$ cat src/rtl/lsu_unit_pkg.sv
// Shared definitions for the load/store unit: width codes, fault codes, FSM states.
package lsu_unit_pkg;

    localparam int unsigned REG_END_WORD = 31;
    localparam int unsigned XLEN_DEF     = REG_END_WORD + 1;

    // RV32I load/store width codes
    localparam logic [2:0] F3_B  = 3'b000;
    localparam logic [2:0] F3_H  = 3'b001;
    localparam logic [2:0] F3_W  = 3'b010;
    localparam logic [2:0] F3_BU = 3'b100;
    localparam logic [2:0] F3_HU = 3'b101;

    // Response fault encodings
    localparam logic [1:0] FAULT_NONE     = 2'b00;
    localparam logic [1:0] FAULT_MISALIGN = 2'b01;
    localparam logic [1:0] FAULT_BUS      = 2'b10;
    localparam logic [1:0] FAULT_ILLEGAL  = 2'b11;

    typedef enum logic [1:0] {
        LSU_IDLE = 2'd0,
        LSU_REQ  = 2'd1,
        LSU_WAIT = 2'd2,
        LSU_RESP = 2'd3
    } lsu_state_t;

    // Request attributes kept for the life of an access
    typedef struct packed {
        logic       is_store;
        logic [2:0] funct3;
        logic [1:0] addr_lo;
    } lsu_op_t;

    // Unsigned widths exist only for loads; 011/110/111 are never legal
    function automatic logic f3_illegal(input logic is_store, input logic [2:0] f3);
        logic bad;
        case (f3)
            F3_B, F3_H, F3_W: bad = 1'b0;
            F3_BU, F3_HU:     bad = is_store;
            default:          bad = 1'b1;
        endcase
        return bad;
    endfunction

endpackage

$ cat src/rtl/lsu_unit_if.sv
// Request, data-memory and writeback response signals of the load/store unit.
interface lsu_unit_if #(
    parameter int unsigned XLEN = 32
);
    logic            req_valid;
    logic            req_ready;
    logic            req_is_store;
    logic [2:0]      req_funct3;
    logic [XLEN-1:0] req_addr;
    logic [XLEN-1:0] req_wdata;
    logic [4:0]      req_rd;

    logic            mem_req_valid;
    logic            mem_req_ready;
    logic [XLEN-1:0] mem_addr;
    logic            mem_wen;
    logic [3:0]      mem_wmask;
    logic [XLEN-1:0] mem_wdata;
    logic            mem_rvalid;
    logic [XLEN-1:0] mem_rdata;

    logic            resp_valid;
    logic            resp_ready;
    logic [XLEN-1:0] resp_data;
    logic [4:0]      resp_rd;
    logic [1:0]      resp_fault;

    // LSU side
    modport slave (
        input  req_valid, req_is_store, req_funct3, req_addr, req_wdata, req_rd,
        output req_ready,
        output mem_req_valid, mem_addr, mem_wen, mem_wmask, mem_wdata,
        input  mem_req_ready, mem_rvalid, mem_rdata,
        output resp_valid, resp_data, resp_rd, resp_fault,
        input  resp_ready
    );

    // Execute / memory / writeback side
    modport master (
        output req_valid, req_is_store, req_funct3, req_addr, req_wdata, req_rd,
        input  req_ready,
        input  mem_req_valid, mem_addr, mem_wen, mem_wmask, mem_wdata,
        output mem_req_ready, mem_rvalid, mem_rdata,
        input  resp_valid, resp_data, resp_rd, resp_fault,
        output resp_ready
    );

endinterface

$ cat src/rtl/lsu_align.sv
// Byte-lane alignment: store mask/data placement, load extraction, legality flags.
module lsu_align
    import lsu_unit_pkg::*;
#(
    parameter int unsigned XLEN = XLEN_DEF
) (
    input  logic            is_store,
    input  logic [2:0]      funct3,
    input  logic [1:0]      addr_lo,
    input  logic [XLEN-1:0] wdata,
    input  logic [XLEN-1:0] rdata,
    output logic [3:0]      wmask_c,
    output logic [XLEN-1:0] wdata_c,
    output logic [XLEN-1:0] rdata_c,
    output logic            misaligned_c,
    output logic            illegal_c
);

    logic [15:0] shifted;

    // Lane placement and extension per width code
    always_comb begin
        shifted      = 16'(rdata >> {addr_lo, 3'b000});
        wmask_c      = 4'b0000;
        wdata_c      = '0;
        rdata_c      = '0;
        misaligned_c = 1'b0;
        illegal_c    = f3_illegal(is_store, funct3);
        case (funct3)
            F3_B: begin
                wmask_c = 4'b0001 << addr_lo;
                wdata_c = XLEN'({4{wdata[7:0]}});
                rdata_c = {{(XLEN-8){shifted[7]}}, shifted[7:0]};
            end
            F3_BU: begin
                rdata_c = {{(XLEN-8){1'b0}}, shifted[7:0]};
            end
            F3_H: begin
                misaligned_c = addr_lo[0];
                wmask_c      = 4'b0011 << addr_lo;
                wdata_c      = XLEN'({2{wdata[15:0]}});
                rdata_c      = {{(XLEN-16){shifted[15]}}, shifted};
            end
            F3_HU: begin
                misaligned_c = addr_lo[0];
                rdata_c      = {{(XLEN-16){1'b0}}, shifted};
            end
            F3_W: begin
                misaligned_c = (addr_lo != 2'b00);
                wmask_c      = 4'b1111;
                wdata_c      = wdata;
                rdata_c      = rdata;
            end
            default: ;
        endcase
    end

endmodule

$ cat src/rtl/lsu_unit.sv
// Single-outstanding load/store unit between the ALU and writeback, with bus timeout.
module lsu_unit
    import lsu_unit_pkg::*;
#(
    parameter int unsigned XLEN    = XLEN_DEF,
    parameter int unsigned TIMEOUT = 255
) (
    input  logic       clk,
    input  logic       reset,
    lsu_unit_if.slave  bus
);

    localparam int unsigned CNT_W = $clog2(TIMEOUT + 2);

    lsu_state_t      state_q, state_d;
    lsu_op_t         op_q, op_d;
    logic [CNT_W-1:0] cnt_q, cnt_d, cnt_inc;
    logic            timeout_hit;

    logic            mem_req_valid_q, mem_req_valid_d;
    logic [XLEN-1:0] mem_addr_q, mem_addr_d;
    logic            mem_wen_q, mem_wen_d;
    logic [3:0]      mem_wmask_q, mem_wmask_d;
    logic [XLEN-1:0] mem_wdata_q, mem_wdata_d;
    logic            resp_valid_q, resp_valid_d;
    logic [XLEN-1:0] resp_data_q, resp_data_d;
    logic [4:0]      resp_rd_q, resp_rd_d;
    logic [1:0]      resp_fault_q, resp_fault_d;

    lsu_op_t         align_op;
    logic [3:0]      al_wmask;
    logic [XLEN-1:0] al_wdata;
    logic [XLEN-1:0] al_rdata;
    logic            al_misaligned;
    logic            al_illegal;

    // Align unit sees the incoming request in IDLE, the latched one afterwards
    always_comb begin
        if (state_q == LSU_IDLE) begin
            align_op.is_store = bus.req_is_store;
            align_op.funct3   = bus.req_funct3;
            align_op.addr_lo  = bus.req_addr[1:0];
        end else begin
            align_op = op_q;
        end
    end

    lsu_align #(.XLEN(XLEN)) u_align (
        .is_store     (align_op.is_store),
        .funct3       (align_op.funct3),
        .addr_lo      (align_op.addr_lo),
        .wdata        (bus.req_wdata),
        .rdata        (bus.mem_rdata),
        .wmask_c      (al_wmask),
        .wdata_c      (al_wdata),
        .rdata_c      (al_rdata),
        .misaligned_c (al_misaligned),
        .illegal_c    (al_illegal)
    );

    // Timeout fires on the cycle the in-flight count would reach TIMEOUT
    always_comb begin
        cnt_inc     = cnt_q + CNT_W'(1);
        timeout_hit = (TIMEOUT != 0) && (cnt_inc == CNT_W'(TIMEOUT));
    end

    // Next-state and registered-output logic
    always_comb begin
        state_d         = state_q;
        op_d            = op_q;
        cnt_d           = cnt_q;
        mem_req_valid_d = mem_req_valid_q;
        mem_addr_d      = mem_addr_q;
        mem_wen_d       = mem_wen_q;
        mem_wmask_d     = mem_wmask_q;
        mem_wdata_d     = mem_wdata_q;
        resp_valid_d    = resp_valid_q;
        resp_data_d     = resp_data_q;
        resp_rd_d       = resp_rd_q;
        resp_fault_d    = resp_fault_q;

        case (state_q)
            LSU_IDLE: begin
                if (bus.req_valid) begin
                    op_d      = align_op;
                    resp_rd_d = bus.req_rd;
                    if (al_illegal || al_misaligned) begin
                        state_d      = LSU_RESP;
                        resp_valid_d = 1'b1;
                        resp_data_d  = '0;
                        resp_fault_d = al_illegal ? FAULT_ILLEGAL : FAULT_MISALIGN;
                    end else begin
                        state_d         = LSU_REQ;
                        cnt_d           = '0;
                        mem_req_valid_d = 1'b1;
                        mem_addr_d      = {bus.req_addr[XLEN-1:2], 2'b00};
                        mem_wen_d       = bus.req_is_store;
                        mem_wmask_d     = bus.req_is_store ? al_wmask : 4'b0000;
                        mem_wdata_d     = bus.req_is_store ? al_wdata : '0;
                    end
                end
            end
            LSU_REQ, LSU_WAIT: begin
                cnt_d = cnt_inc;
                if (state_q == LSU_REQ && bus.mem_req_ready) begin
                    mem_req_valid_d = 1'b0;
                    state_d         = LSU_WAIT;
                end
                if (bus.mem_rvalid && (state_q == LSU_WAIT || bus.mem_req_ready)) begin
                    state_d      = LSU_RESP;
                    resp_valid_d = 1'b1;
                    resp_fault_d = FAULT_NONE;
                    resp_data_d  = op_q.is_store ? '0 : al_rdata;
                end else if (timeout_hit &&
                             !(state_q == LSU_REQ && bus.mem_req_ready)) begin
                    state_d         = LSU_RESP;
                    mem_req_valid_d = 1'b0;
                    resp_valid_d    = 1'b1;
                    resp_data_d     = '0;
                    resp_fault_d    = FAULT_BUS;
                end
            end
            LSU_RESP: begin
                if (bus.resp_ready) begin
                    resp_valid_d = 1'b0;
                    state_d      = LSU_IDLE;
                end
            end
            default: state_d = LSU_IDLE;
        endcase
    end

    // State and output registers with synchronous reset
    always_ff @(posedge clk) begin
        if (reset) begin
            state_q         <= LSU_IDLE;
            op_q            <= '0;
            cnt_q           <= '0;
            mem_req_valid_q <= 1'b0;
            mem_addr_q      <= '0;
            mem_wen_q       <= 1'b0;
            mem_wmask_q     <= 4'b0000;
            mem_wdata_q     <= '0;
            resp_valid_q    <= 1'b0;
            resp_data_q     <= '0;
            resp_rd_q       <= 5'd0;
            resp_fault_q    <= FAULT_NONE;
        end else begin
            state_q         <= state_d;
            op_q            <= op_d;
            cnt_q           <= cnt_d;
            mem_req_valid_q <= mem_req_valid_d;
            mem_addr_q      <= mem_addr_d;
            mem_wen_q       <= mem_wen_d;
            mem_wmask_q     <= mem_wmask_d;
            mem_wdata_q     <= mem_wdata_d;
            resp_valid_q    <= resp_valid_d;
            resp_data_q     <= resp_data_d;
            resp_rd_q       <= resp_rd_d;
            resp_fault_q    <= resp_fault_d;
        end
    end

    assign bus.req_ready     = (state_q == LSU_IDLE);
    assign bus.mem_req_valid = mem_req_valid_q;
    assign bus.mem_addr      = mem_addr_q;
    assign bus.mem_wen       = mem_wen_q;
    assign bus.mem_wmask     = mem_wmask_q;
    assign bus.mem_wdata     = mem_wdata_q;
    assign bus.resp_valid    = resp_valid_q;
    assign bus.resp_data     = resp_data_q;
    assign bus.resp_rd       = resp_rd_q;
    assign bus.resp_fault    = resp_fault_q;

endmodule
$ cat src/flat_wrapper.sv
// flat-port wrapper written by rule: the top's interface ports become plain ports
module lsu_unit_flat import lsu_unit_pkg::*;
#(
    parameter int unsigned XLEN    = XLEN_DEF,
    parameter int unsigned TIMEOUT = 255
)
  (clk, reset, bus_req_valid, bus_req_is_store, bus_req_funct3, bus_req_addr, bus_req_wdata, bus_req_rd, bus_req_ready, bus_mem_req_valid, bus_mem_addr, bus_mem_wen, bus_mem_wmask, bus_mem_wdata, bus_mem_req_ready, bus_mem_rvalid, bus_mem_rdata, bus_resp_valid, bus_resp_data, bus_resp_rd, bus_resp_fault, bus_resp_ready);
  lsu_unit_if #(.XLEN(XLEN)) bus_i ();
  input  logic clk;
  input  logic reset;
  input wire logic [$bits(bus_i.req_valid)-1:0] bus_req_valid;
  input wire logic [$bits(bus_i.req_is_store)-1:0] bus_req_is_store;
  input wire logic [$bits(bus_i.req_funct3)-1:0] bus_req_funct3;
  input wire logic [$bits(bus_i.req_addr)-1:0] bus_req_addr;
  input wire logic [$bits(bus_i.req_wdata)-1:0] bus_req_wdata;
  input wire logic [$bits(bus_i.req_rd)-1:0] bus_req_rd;
  output wire logic [$bits(bus_i.req_ready)-1:0] bus_req_ready;
  output wire logic [$bits(bus_i.mem_req_valid)-1:0] bus_mem_req_valid;
  output wire logic [$bits(bus_i.mem_addr)-1:0] bus_mem_addr;
  output wire logic [$bits(bus_i.mem_wen)-1:0] bus_mem_wen;
  output wire logic [$bits(bus_i.mem_wmask)-1:0] bus_mem_wmask;
  output wire logic [$bits(bus_i.mem_wdata)-1:0] bus_mem_wdata;
  input wire logic [$bits(bus_i.mem_req_ready)-1:0] bus_mem_req_ready;
  input wire logic [$bits(bus_i.mem_rvalid)-1:0] bus_mem_rvalid;
  input wire logic [$bits(bus_i.mem_rdata)-1:0] bus_mem_rdata;
  output wire logic [$bits(bus_i.resp_valid)-1:0] bus_resp_valid;
  output wire logic [$bits(bus_i.resp_data)-1:0] bus_resp_data;
  output wire logic [$bits(bus_i.resp_rd)-1:0] bus_resp_rd;
  output wire logic [$bits(bus_i.resp_fault)-1:0] bus_resp_fault;
  input wire logic [$bits(bus_i.resp_ready)-1:0] bus_resp_ready;
  assign bus_i.req_valid = bus_req_valid;
  assign bus_i.req_is_store = bus_req_is_store;
  assign bus_i.req_funct3 = bus_req_funct3;
  assign bus_i.req_addr = bus_req_addr;
  assign bus_i.req_wdata = bus_req_wdata;
  assign bus_i.req_rd = bus_req_rd;
  assign bus_req_ready = bus_i.req_ready;
  assign bus_mem_req_valid = bus_i.mem_req_valid;
  assign bus_mem_addr = bus_i.mem_addr;
  assign bus_mem_wen = bus_i.mem_wen;
  assign bus_mem_wmask = bus_i.mem_wmask;
  assign bus_mem_wdata = bus_i.mem_wdata;
  assign bus_i.mem_req_ready = bus_mem_req_ready;
  assign bus_i.mem_rvalid = bus_mem_rvalid;
  assign bus_i.mem_rdata = bus_mem_rdata;
  assign bus_resp_valid = bus_i.resp_valid;
  assign bus_resp_data = bus_i.resp_data;
  assign bus_resp_rd = bus_i.resp_rd;
  assign bus_resp_fault = bus_i.resp_fault;
  assign bus_i.resp_ready = bus_resp_ready;
  lsu_unit #(.XLEN(XLEN), .TIMEOUT(TIMEOUT)) u_core (.clk(clk), .reset(reset), .bus(bus_i));
endmodule
$ cat config.mk
export PLATFORM = ihp-sg13g2
export DESIGN_NAME = lsu_unit_flat
export DESIGN_NICKNAME = d
export VERILOG_FILES = /design/src/rtl/lsu_unit_pkg.sv /design/src/rtl/lsu_unit_if.sv /design/src/rtl/lsu_align.sv /design/src/rtl/lsu_unit.sv /design/src/flat_wrapper.sv
export SDC_FILE = /design/constraint.sdc
export NUM_CORES = 1
export LEC_CHECK = 0
export ABC_AREA = 1
export BUFFER_PORTS_ARGS = -buffer_cell sg13g2_buf_4
export CAP_MARGIN = 20
export CORE_MARGIN = 17
export CORE_UTILIZATION = 40
export DETAILED_ROUTE_END_ITERATION = 10
export PLACE_DENSITY = 0.71
export SETUP_SLACK_MARGIN = 0.05
export SLEW_MARGIN = 20
export SYNTH_ARGS = -nofsm -noshare
export SYNTH_HDL_FRONTEND = slang
export SYNTH_SLANG_ARGS = --single-unit
$ cat constraint.sdc
create_clock -name clk -period 2.7 [get_ports clk]
set_input_delay 0.81 -clock clk [delete_from_list [all_inputs] [get_ports clk]]
set_output_delay 0.81 -clock clk [all_outputs]
set_load 0.01 [all_outputs]
==> results.sh, run 1 <==
export IMPL_run_status="finished with violations"
export IMPL_violations="max-fanout violations"
export IMPL_synth_area_sq_um=11860
export IMPL_drive_gt1_share_pct=23.35
export IMPL_cap_violations=0
export IMPL_cts_setup_buffers=0
export IMPL_muxShareOfSynthArea_pct=0
export IMPL_cts_tree="built"
export IMPL_r2r_start="u_core.state_q[1]"
export IMPL_drv_fanout=1
export IMPL_antenna_left=0
export IMPL_endpoint="u_core.bus.mem_wdata[12]"
export IMPL_synth_comb_area_leader="compound AO/OA/AOI/OAI gates"
export IMPL_wl_metal3_mm=14.03
export IMPL_synth_top_area_share_pct=51.66
export IMPL_cts_max_level=5
export IMPL_fp_dieW_um=206.2
export IMPL_pwr_density_cell_nw_per_um2=457.7
export IMPL_io_buffers=219
export IMPL_antenna_cells=0
export IMPL_clock_fmax_ghz=0.4511
export IMPL_wl_metal4_um=533
export IMPL_drv_slew=0
export IMPL_clk_path_buf_depth=3
export IMPL_cts_buffers=49
export IMPL_worst_path_max_fanout=8
export IMPL_critical_path_required_ns=2.93
export IMPL_wire_per_inst_um=24.53
export IMPL_start_util_pct=40.56
export IMPL_period_share_pct=82.11
export IMPL_vias=6453
export IMPL_antenna_found_initial=0
export IMPL_hp_class="reg -> reg"
export IMPL_syn2layout_area_growth_pct=47.32
export IMPL_clock_root_buffer="buf_8"
export IMPL_dpl_hpwl_mm=24.61
export IMPL_yosys_warnings=1
export IMPL_worstMarginPinSlew_ns=0.4072
export IMPL_critical_path_class="reg -> reg"
export IMPL_clkLatencyLatePin_ns=0.37
export IMPL_grt_pass1_wl_mm=46.09
export IMPL_grt_ovfl_total=0
export IMPL_dp_cells=1177
export IMPL_setup_viol=0
export IMPL_cts_hold_buf=0
export IMPL_max_vdd_ir_drop_v=0.01024
export IMPL_critPathLaunchType="flop"
export IMPL_grt_max_degree=17
export IMPL_post_cts_resized=0
export IMPL_layout_min_cycle_time_ns=2.217
export IMPL_synth_compound_area_share_pct=20.73
export IMPL_synth_xor_xnor_area_share_pct=0.4898
export IMPL_r2r_end="u_core.bus.mem_wdata[12]"
export IMPL_fin_nets=1339
export IMPL_coreArea_sq_um=29230
export IMPL_fin_tns_setup_ns=0
export IMPL_ys_seq_elements=125
export IMPL_vias_per_cell=5.251
export IMPL_holdWs_ns=0.2913
export IMPL_max_slew_margin_pct=83.76
export IMPL_startpoint="u_core.state_q[1]"
export IMPL_finalPower_w=0.007995
export IMPL_syn_area_per_cell_sq_um=14.73
export IMPL_num_rows=45
export IMPL_tap_cells=0
export IMPL_leakagePower_nw=861.0
export IMPL_cts_sinks=125
export IMPL_reg2reg_setup_slack_ns=0.48
export IMPL_drt_initial_drc_count=244
export IMPL_gp_congestion=0.5612
export IMPL_grt_pass1_vias=6796
export IMPL_rsz0062_at_grt="no"
export IMPL_drt_metal2_wl_mm=15.58
export IMPL_dr_pass1_iters=4
export IMPL_ys_types=27
export IMPL_wirelength_mm=30.15
export IMPL_rr_worst_depth=11
export IMPL_synthSimpleGateAreaFrac_pct=18.57
export IMPL_yosysTopAreaCell="dfrbpq_1"
export IMPL_netlist_instances=805
export IMPL_cts_clk_slew_worst_paths_ns=0.02
export IMPL_top_level_ports=222
export IMPL_seq_area_frac_synth_pct=51.66
export IMPL_netlist_top_cells_area="dfrbpq_1 52%, nand2_1 10%, o21ai_1 10%, a21oi_1 9.0%, inv_1 3.5%"
export IMPL_hold_violations=0
export IMPL_worstPathArrival_ns=2.44
export IMPL_die_y_um=206.2
export IMPL_dieArea_sq_um=42500
export IMPL_track_usage_pct=9.516
export IMPL_layoutNonFillerInstCount=1229
export IMPL_crit_path_end_kind="flop"
export IMPL_skew_ns=0.01512
export IMPL_drc_errors=0
through the flow:
stage	instance area (sq um)	worst slack, ns	util (%)
floorplan	12760	0.8186	-
global placement	15940	0.3744	54.55
detailed placement	15940	0.2333	54.55
CTS	17470	0.4646	59.75
global route	17470	0.1564	59.75
finish	17470	0.4830	59.75
placed cells by master (no fill, tap or decap), types with 9 or more instances in the layout:
master and count:
a21oi_1 118, a22oi_1 17, buf_1 76, buf_16 16
buf_4 220, buf_8 33, dfrbpq_1 125, inv_1 80
nand2_1 169, nand2_2 10, nand2b_1 9, nand3_1 30
nor2_1 30, nor2b_1 19, o21ai_1 131, tiehi 125
how the worst min path moves through the flow:
stage,startpoint,endpoint,slack (ns),cells after the start
detailed placement,u_core.bus.mem_wdata[13],u_core.bus.mem_wdata[13],0.28,2
global placement,u_core.bus.mem_wdata[26],u_core.bus.mem_wdata[26],0.28,2
finish,u_core.bus.mem_wdata[26],u_core.bus.mem_wdata[26],0.29,2
global route,u_core.bus.mem_wdata[24],u_core.bus.mem_wdata[24],0.31,2
CTS,u_core.bus.mem_wdata[13],u_core.bus.mem_wdata[13],0.29,2
floorplan,u_core.cnt_q[3],u_core.cnt_q[3],0.27,2
Yosys cell counts:
cell type / n
a22oi_1: 17
nand2b_1: 9
nor2_1: 30
nand2_2: 10
a21oi_2: 1
nor2_2: 4
tielo: 1
inv_2: 1
nor3_1: 4
xor2_1: 1
nor2b_2: 1
a21oi_1: 118
and2_1: 2
dfrbpq_1: 125
nand4_1: 1
nor2b_1: 19
inv_4: 1
buf_2: 6
xnor2_1: 3
inv_1: 77
o21ai_1: 131
buf_8: 8
nand3_1: 30
nand2_1: 169
buf_4: 9
buf_1: 26
tiehi: 1
sequential cells by signal (all words and copies together) (netlist names):
register / flops
u_core.op_q: 6
u_core.bus.mem_wdata: 32
u_core.bus.mem_req_valid: 1
u_core.bus.mem_wmask: 4
u_core.bus.resp_valid: 1
u_core.bus.mem_addr: 30
u_core.bus.resp_fault: 2
u_core.bus.resp_data: 32
u_core.cnt_q: 9
u_core.bus.mem_wen: 1
u_core.state_q: 2
u_core.bus.resp_rd: 5
layer usage:
metal | track usage [%] | share of wire [%]
Metal4 | 0 | 1.8
Metal3 | 15.75 | 47
Metal2 | 23.05 | 52
Metal5 | 0 | 0
cell families after synthesis:
logic type,after synthesis
xor+xnor,4
flops,125
other cells,2
buf+inv,128
compound gates,267
simple gates,279
critical path, cell delays in order (launching register included):
cell	delay, ns
dfrbpq_1	0.23
nor2_2	0.18
buf_1	0.19
nand2b_1	0.08
o21ai_1	0.11
nand2_2	0.16
nand3_1	0.12
nand2_2	0.08
nor2b_2	0.16
nand3_1	0.40
buf_1	0.24
o21ai_1	0.12
area by class of cell:
cell class	count	area [sq um]
tie cells	127	921.7
clock buffers	49	1504
fillers	1612	11760
multi-input cells	550	4717
inverters	79	437.3
repair buffers	296	3745
clock inverters	3	16.33
flip-flops and latches	125	6124
power by group:
part | internal [W] | switching (W) | total [W]
Sequential | 0.00305 | 0.000163 | 0.00322
Clock | 0.00176 | 0.000706 | 0.00246
Combinational | 0.000900 | 0.00141 | 0.00231
Total | 0.00571 | 0.00228 | 0.00799
(Power assumes the default switching activity.)
==> run 2: changes to the inputs <==
Clock period 2.7 ns to 2.3 ns, I/O delays scaled along.
==> run 2 against run 1 <==
Effect of this change:
- the flow still finishes with violations (max-fanout violations)
- routed wire length shrank 0.80%
- sequential share of layout area shrank 0.12 points
- cell area grew 0.34%
- hold slack lost 0.0044 ns
- critical endpoint is now u_core.bus.resp_data[13]
==> results.sh, run 2 (synthesis gave the netlist of run 1 again) <==
export IMPL_dr_pass1_iters=5
export IMPL_pre_cts_ws_ns=0.007310
export IMPL_critical_path_required_ns=2.54
export IMPL_max_vdd_ir_drop_v=0.01316
export IMPL_num_fill_cells=1624
export IMPL_start_util_pct=40.56
export IMPL_cp_cell_sequence="nor2_2 > buf_1 > o21ai_1 > nand2_2 > nand3_1 > nand3_1 > nand3_1 > buf_2 > buf_1 > nand2_1 > a21oi_1"
export IMPL_worstPathArrival_ns=2.19
export IMPL_path_buf_inv=3
export IMPL_final_common_cell="buf_4"
export IMPL_rsz0062_at_grt="no"
export IMPL_final_cell_mix="221 x buf_4, 169 x nand2_1, 131 x o21ai_1"
export IMPL_grt_max_degree=17
export IMPL_drv_slew=0
export IMPL_num_rows=45
export IMPL_fin_nets=1342
export IMPL_cts_max_level=5
export IMPL_drc_errors=0
export IMPL_rr_worst_depth=11
export IMPL_leakagePower_nw=852.8
export IMPL_die_y_um=206.2
export IMPL_setup_viol=0
export IMPL_worst_path_max_fanout=8
export IMPL_skew_ns=0.007236
export IMPL_io_buffers=219
export IMPL_hold_violations=0
export IMPL_crit_family="simple AND/OR/NAND/NOR gates"
export IMPL_cts_sinks=125
export IMPL_period_share_pct=85.08
export IMPL_cts_tree="built"
export IMPL_hold_end="u_core.bus.mem_wen"
export IMPL_grt_ovfl_total=0
export IMPL_layout_min_cycle_time_ns=1.957
export IMPL_cts_hold_buf=0
export IMPL_cap_violations=0
export IMPL_hold_start="u_core.bus.mem_wen"
export IMPL_min_path_cells=2
export IMPL_vias_per_cell=5.179
export IMPL_fin_tns_setup_ns=0
export IMPL_max_slew_margin_pct=83.36
export IMPL_critPathMaxStageDelay_ns=0.25
export IMPL_track_usage_pct=9.470
export IMPL_final_area_sq_um=17530
export IMPL_drv_fanout=1
export IMPL_coreArea_sq_um=29230
export IMPL_grt_pass1_vias=6695
export IMPL_violations="max-fanout violations"
export IMPL_grt_pass1_wl_mm=45.78
export IMPL_hp_class="reg -> reg"
export IMPL_utilization_pct=59.96
export IMPL_drt_initial_drc_count=283
export IMPL_run_status="finished with violations"
export IMPL_antenna_found_initial=0
export IMPL_clock_root_buffer="buf_8"
export IMPL_syn2layout_area_growth_pct=47.83
export IMPL_antenna_cells=0
export IMPL_wirelength_mm=29.91
export IMPL_vias=6380
export IMPL_drive_gt1_share_pct=24.11
export IMPL_tap_cells=0
export IMPL_critical_path_class="reg -> reg"
export IMPL_setup_slack_ns=0.3431
export IMPL_reg2reg_setup_slack_ns=0.34
export IMPL_r2r_end="u_core.bus.resp_data[13]"
export IMPL_worstMarginPinSlew_ns=0.4173
export IMPL_clock_fmax_ghz=0.5110
export IMPL_critical_path_most_common_cell="nand3_1"
export IMPL_gp_congestion=0.5680
export IMPL_antenna_left=0
export IMPL_cts_buffers=49
export IMPL_clkLatencyLatePin_ns=0.37
export IMPL_holdWs_ns=0.2869
export IMPL_crit_path_end_kind="flop"
export IMPL_slowest_stage="dfrbpq_1"
export IMPL_cts_clk_slew_worst_paths_ns=0.02
export IMPL_critPathLaunchType="flop"
export IMPL_wire_per_inst_um=24.27
export IMPL_fp_dieW_um=206.2
export IMPL_clk_path_buf_depth=3
export IMPL_dpl_hpwl_mm=24.47
export IMPL_placed_cell_area_sq_um=15980
export IMPL_top_level_ports=222
export IMPL_dieArea_sq_um=42500
export IMPL_r2r_start="u_core.state_q[1]"
export IMPL_pwr_density_cell_nw_per_um2=535.5
[run 2: changes by cell type in the layout (fill, tap and decap cells not counted), sizes merged]
cell  before  now
buf      345  348
[run 2: worst max path at each step]
stage                      start                       end  slack, ns  depth (start not counted)
3_3_place_gp   bus_req_funct3[2]  u_core.bus.mem_wdata[30]       0.09                         10
2_1_floorplan  bus_req_funct3[1]   u_core.bus.mem_wdata[7]       0.54                         14
6_report       u_core.state_q[1]  u_core.bus.resp_data[13]       0.34                         11
3_5_place_dp   bus_req_funct3[2]  u_core.bus.mem_wdata[13]      0.007                         10
5_1_grt        u_core.state_q[1]  u_core.bus.resp_data[13]       0.10                         11
4_1_cts        u_core.state_q[1]  u_core.bus.mem_wdata[13]       0.20                         10
[run 2: power breakdown]
group / internal, W / switching, W / total, W
clock network: 0.00206 / 0.000825 / 0.00289
registers: 0.00359 / 0.000191 / 0.00378
logic: 0.00108 / 0.00164 / 0.00272
[run 2: through the flow]
step / total power [W] / instances
floorplan: 0.005465 / 930
global placement: 0.006480 / 1177
detailed placement: 0.006513 / 1177
CTS: 0.009423 / 1229
global route: 0.009883 / 1232
finish: 0.009385 / 1232
[run 2: per-layer routing]
metal / wire, um / track usage [%] / vias to the layer above
Metal1: - / - / 3482
Metal2: 15630 / 23.00 / 2812
Metal3: 13740 / 15.62 / 86
Metal4: 538 / 0 / 0
Metal5: 0 / 0 / -
[run 2: cell type report]
cell class / instances / area [sq um] / share of cell area [%]
Sequential cell: 125 / 6124 / 34.94
Clock buffer: 49 / 1504 / 8.583
Timing Repair Buffer: 299 / 3805 / 21.71
Multi-Input combinational cell: 550 / 4717 / 26.92
Tie cell: 127 / 921.7 / 5.259
Inverter: 79 / 437.3 / 2.495
Clock inverter: 3 / 16.33 / 0.09318
[run 2: timing repair]
item                       4_1_cts  5_1_grt
setup buffers                    0        3
setup endpoints to repair        0       19
gates resized for setup          0        0
[run 2: worst min-delay path: stages (launching register included)]
cell and delay (ns):
dfrbpq_1 0.17, nand2_1 0.04, nand2_1 0.04
==> run 3: changes to the inputs <==
--- a/config.mk
+++ b/config.mk
@@ -13,3 +13,3 @@
 export DETAILED_ROUTE_END_ITERATION = 10
-export PLACE_DENSITY = 0.71
+export PLACE_DENSITY = 0.7
 export SETUP_SLACK_MARGIN = 0.05
@@ -18,2 +18,3 @@
 export SYNTH_HDL_FRONTEND = slang
+export SYNTH_HIERARCHICAL = 1
 export SYNTH_SLANG_ARGS = --single-unit
--- a/constraint.sdc
+++ b/constraint.sdc
@@ -3,2 +3,2 @@
 set_output_delay 0.69 -clock clk [all_outputs]
-set_load 0.01 [all_outputs]
+set_load 0.1 [all_outputs]
==> run 3 against run 2 <==
Effect of this change:
- the flow still finishes with violations (max-fanout violations)
- power grew 16%
- critical path depth grew 4
- first-iteration DRC count grew 1.1%
- final cell count grew 8.1%
- core utilization shrank 0.52 points
- via count grew 6.8%
- routed wire length grew 3.7%
- fmax grew 0.65%
- hold slack gained 0.0013 ns
- area after synthesis grew 5.8%
- largest cell class unchanged
- clock skew shrank 0.00095 ns
==> results.sh, run 3 <==
export IMPL_min_path_cells=2
export IMPL_hold_violations=0
export IMPL_coreArea_sq_um=30710
export IMPL_track_usage_pct=9.295
export IMPL_cts_tree="built"
export IMPL_fp_dieW_um=211.0
export IMPL_crit_path_end_kind="flop"
export IMPL_antenna_found_initial=0
export IMPL_drv_fanout=1
export IMPL_cts_max_level=5
export IMPL_layout_min_cycle_time_ns=1.944
export IMPL_max_slew_margin_pct=89.86
export IMPL_critPathMaxStageDelay_ns=0.23
export IMPL_grt_max_degree=17
export IMPL_top_level_ports=222
export IMPL_critical_path_most_common_cell="buf_4"
export IMPL_r2r_start="u_core/state_q[1]"
export IMPL_p_comb_share_pct=39.1
export IMPL_ys_seq_elements=125
export IMPL_run_status="finished with violations"
export IMPL_max_vdd_ir_drop_v=0.02815
export IMPL_violations="max-fanout violations"
export IMPL_rsz0062_at_grt="no"
export IMPL_crit_family="simple AND/OR/NAND/NOR gates"
export IMPL_skew_ns=0.006291
export IMPL_die_y_um=211.0
export IMPL_drt_metal2_wl_mm=14.39
export IMPL_seq_area_frac_synth_pct=48.84
export IMPL_startpoint="u_core/state_q[1]"
export IMPL_syn2layout_area_growth_pct=45.60
export IMPL_dieArea_sq_um=44540
export IMPL_grt_pass1_wl_mm=47.54
export IMPL_ys_flop_type="dfrbpq_1"
export IMPL_r2r_end="u_core/bus.mem_wdata[12]"
export IMPL_tap_cells=0
export IMPL_clock_fmax_ghz=0.5143
export IMPL_drive_gt1_share_pct=25.53
export IMPL_syn_area_per_cell_sq_um=13.87
export IMPL_period_share_pct=84.53
export IMPL_vias_per_cell=5.118
export IMPL_netlist_top_cells_area="dfrbpq_1 49%, nand2_1 11%, o21ai_1 10%, inv_1 6.5%, a21oi_1 6.5%"
export IMPL_antenna_cells=0
export IMPL_slowest_stage="dfrbpq_1"
export IMPL_critical_path_class="reg -> reg"
export IMPL_synth_area_sq_um=12540
export IMPL_clock_root_buffer="buf_8"
export IMPL_yosysMostFrequentCell="nand2_1"
export IMPL_clkLatencyLatePin_ns=0.37
export IMPL_worstPathArrival_ns=2.17
export IMPL_gp_congestion=0.5976
export IMPL_endpoint="u_core/bus.mem_wdata[12]"
export IMPL_critPathLaunchType="flop"
export IMPL_p_clk_share_pct=26.6
export IMPL_io_buffers=219
export IMPL_cts_sinks=125
export IMPL_worstMarginPinSlew_ns=0.2542
export IMPL_setup_viol=0
export IMPL_final_cell_mix="224 x buf_4, 193 x nand2_1, 153 x inv_1"
export IMPL_dpl_hpwl_mm=25.40
export IMPL_yosysTopAreaCell="dfrbpq_1"
export IMPL_wire_per_inst_um=23.28
export IMPL_cp_depth=15
export IMPL_pwr_density_cell_nw_per_um2=596.1
export IMPL_critical_path_required_ns=2.53
export IMPL_finalPower_w=0.01088
export IMPL_drv_slew=0
export IMPL_synthTopCellsByCount="193 x nand2_1, 150 x inv_1, 140 x o21ai_1, 125 x dfrbpq_1, 90 x a21oi_1"
export IMPL_cts_hold_buf=0
export IMPL_reg2reg_setup_slack_ns=0.36
export IMPL_seqCellArea_sq_um=6124
export IMPL_grt_ovfl_total=0
export IMPL_sw_frac_of_total_pct=37.02
export IMPL_final_common_cell="buf_4"
export IMPL_rr_worst_depth=15
export IMPL_ys_types=29
export IMPL_clk_path_buf_depth=3
export IMPL_worst_path_max_fanout=8
export IMPL_num_rows=46
export IMPL_leakagePower_nw=921.5
export IMPL_multiInputGateArea_sq_um=4912
export IMPL_cts_buffers=49
export IMPL_dr_pass1_iters=4
export IMPL_wl_metal3_mm=16.14
export IMPL_p_int_w=0.006853
export IMPL_hp_class="reg -> reg"
export IMPL_cts_clk_slew_worst_paths_ns=0.03
export IMPL_drc_errors=0
export IMPL_start_util_pct=40.82
export IMPL_antenna_left=0
export IMPL_synth_top_area_share_pct=48.84
export IMPL_vias=6817
export IMPL_drt_initial_drc_count=286
export IMPL_grt_pass1_vias=7191
export IMPL_fin_nets=1442
export IMPL_netlist_instances=904
export IMPL_yosys_warnings=5
export IMPL_cap_violations=0
export IMPL_num_fill_cells=1642
export IMPL_wirelength_mm=31.01
export IMPL_seqPwrFrac_pct=34.3
export IMPL_wl_metal4_um=479
export IMPL_holdWs_ns=0.2882
export IMPL_cp_cell_sequence="nor2_2 > buf_1 > o21ai_1 > inv_2 > nand3_1 > nand2_2 > a21oi_1 > nor2_1 > nand2_2 > nor2_2 > nand3_1 > buf_4 > buf_4 > buf_4 > o21ai_1"
export IMPL_path_buf_inv=5
export IMPL_power_switching_w=0.004029
==> run 3: cell types whose count changed after synthesis, moves of 8 or more <==
cell,change
nor2b_1,-13
a22oi_1,-9
buf_1,-8
inv_1,+73
buf_2,+13
nand2_2,+30
nand2_1,+24
o21ai_1,+9
a21oi_1,-28
==> run 3: metal layers <==
metal   GRT usage (%)  share of wire [%]  up-vias
Metal4              0                1.5        0
Metal2          20.15                 46     3040
Metal5              0                  0        -
Metal1              -                  -     3686
Metal3          17.25                 52       91
==> run 3: power by group through the flow <==
stage          sequential [W]  clock [W]  combinational, W
5_1_grt               0.00376    0.00305           0.00459
4_1_cts               0.00373    0.00293           0.00425
2_1_floorplan         0.00496          0           0.00194
3_3_place_gp          0.00375          0           0.00421
3_5_place_dp          0.00375          0           0.00424
6_report              0.00373    0.00290           0.00426
==> run 3: area by class of cell <==
type | instances | area share (%)
clock inverters | 3 | 0.08945
clock buffers | 49 | 8.240
flip-flops and latches | 125 | 33.55
tie cells | 127 | 5.049
multi-input cells | 569 | 26.91
repair buffers | 303 | 21.46
inverters | 156 | 4.711
==> run 3: how the worst min path moves through the flow <==
stage | start | to | slack [ns]
4_1_cts | u_core/bus.mem_wdata[1] | u_core/bus.mem_wdata[1] | 0.29
3_5_place_dp | u_core/bus.mem_wdata[1] | u_core/bus.mem_wdata[1] | 0.28
3_3_place_gp | u_core/bus.mem_wdata[23] | u_core/bus.mem_wdata[23] | 0.28
5_1_grt | u_core/bus.mem_wdata[20] | u_core/bus.mem_wdata[20] | 0.30
2_1_floorplan | u_core/op_q[3] | u_core/op_q[3] | 0.27
6_report | u_core/bus.mem_wdata[1] | u_core/bus.mem_wdata[1] | 0.29
==> run 3: stage by stage <==
step,worst slack [ns],std cells,utilization [%],setup TNS (ns),instance area [sq um]
finish,0.3557,1332,59.43,0,18250
global route,0.09808,1332,59.43,0,18250
CTS,0.1630,1330,59.38,0,18240
detailed placement,-0.03222,1278,54.42,-0.07872,16720
global placement,0.07945,1278,54.42,0,16720
floorplan,0.2117,1029,-,0,13450
==> run 3: logic make-up after synthesis <==
kind of cell / after synthesis / share of synthesized area (%)
AOI/OAI and AO/OA: 242 / 17.77
xor gates and xnor gates: 4 / 0.4631
buffers and inverters: 208 / 11.90
DFF: 125 / 48.84
other: 2 / 0.1158
and+or+nand+nor: 323 / 20.91
==> run 3: tightest hold or removal path: stages, from the launching register on <==
cell and delay, ns:
dfrbpq_1 0.17, nand2_1 0.04, o21ai_1 0.04
==> run 3: repair_timing <==
item / 4_1_cts / 5_1_grt
resized for setup: 0 / 1
endpoints found under the setup margin: 0 / 37
setup buffers: 0 / 2
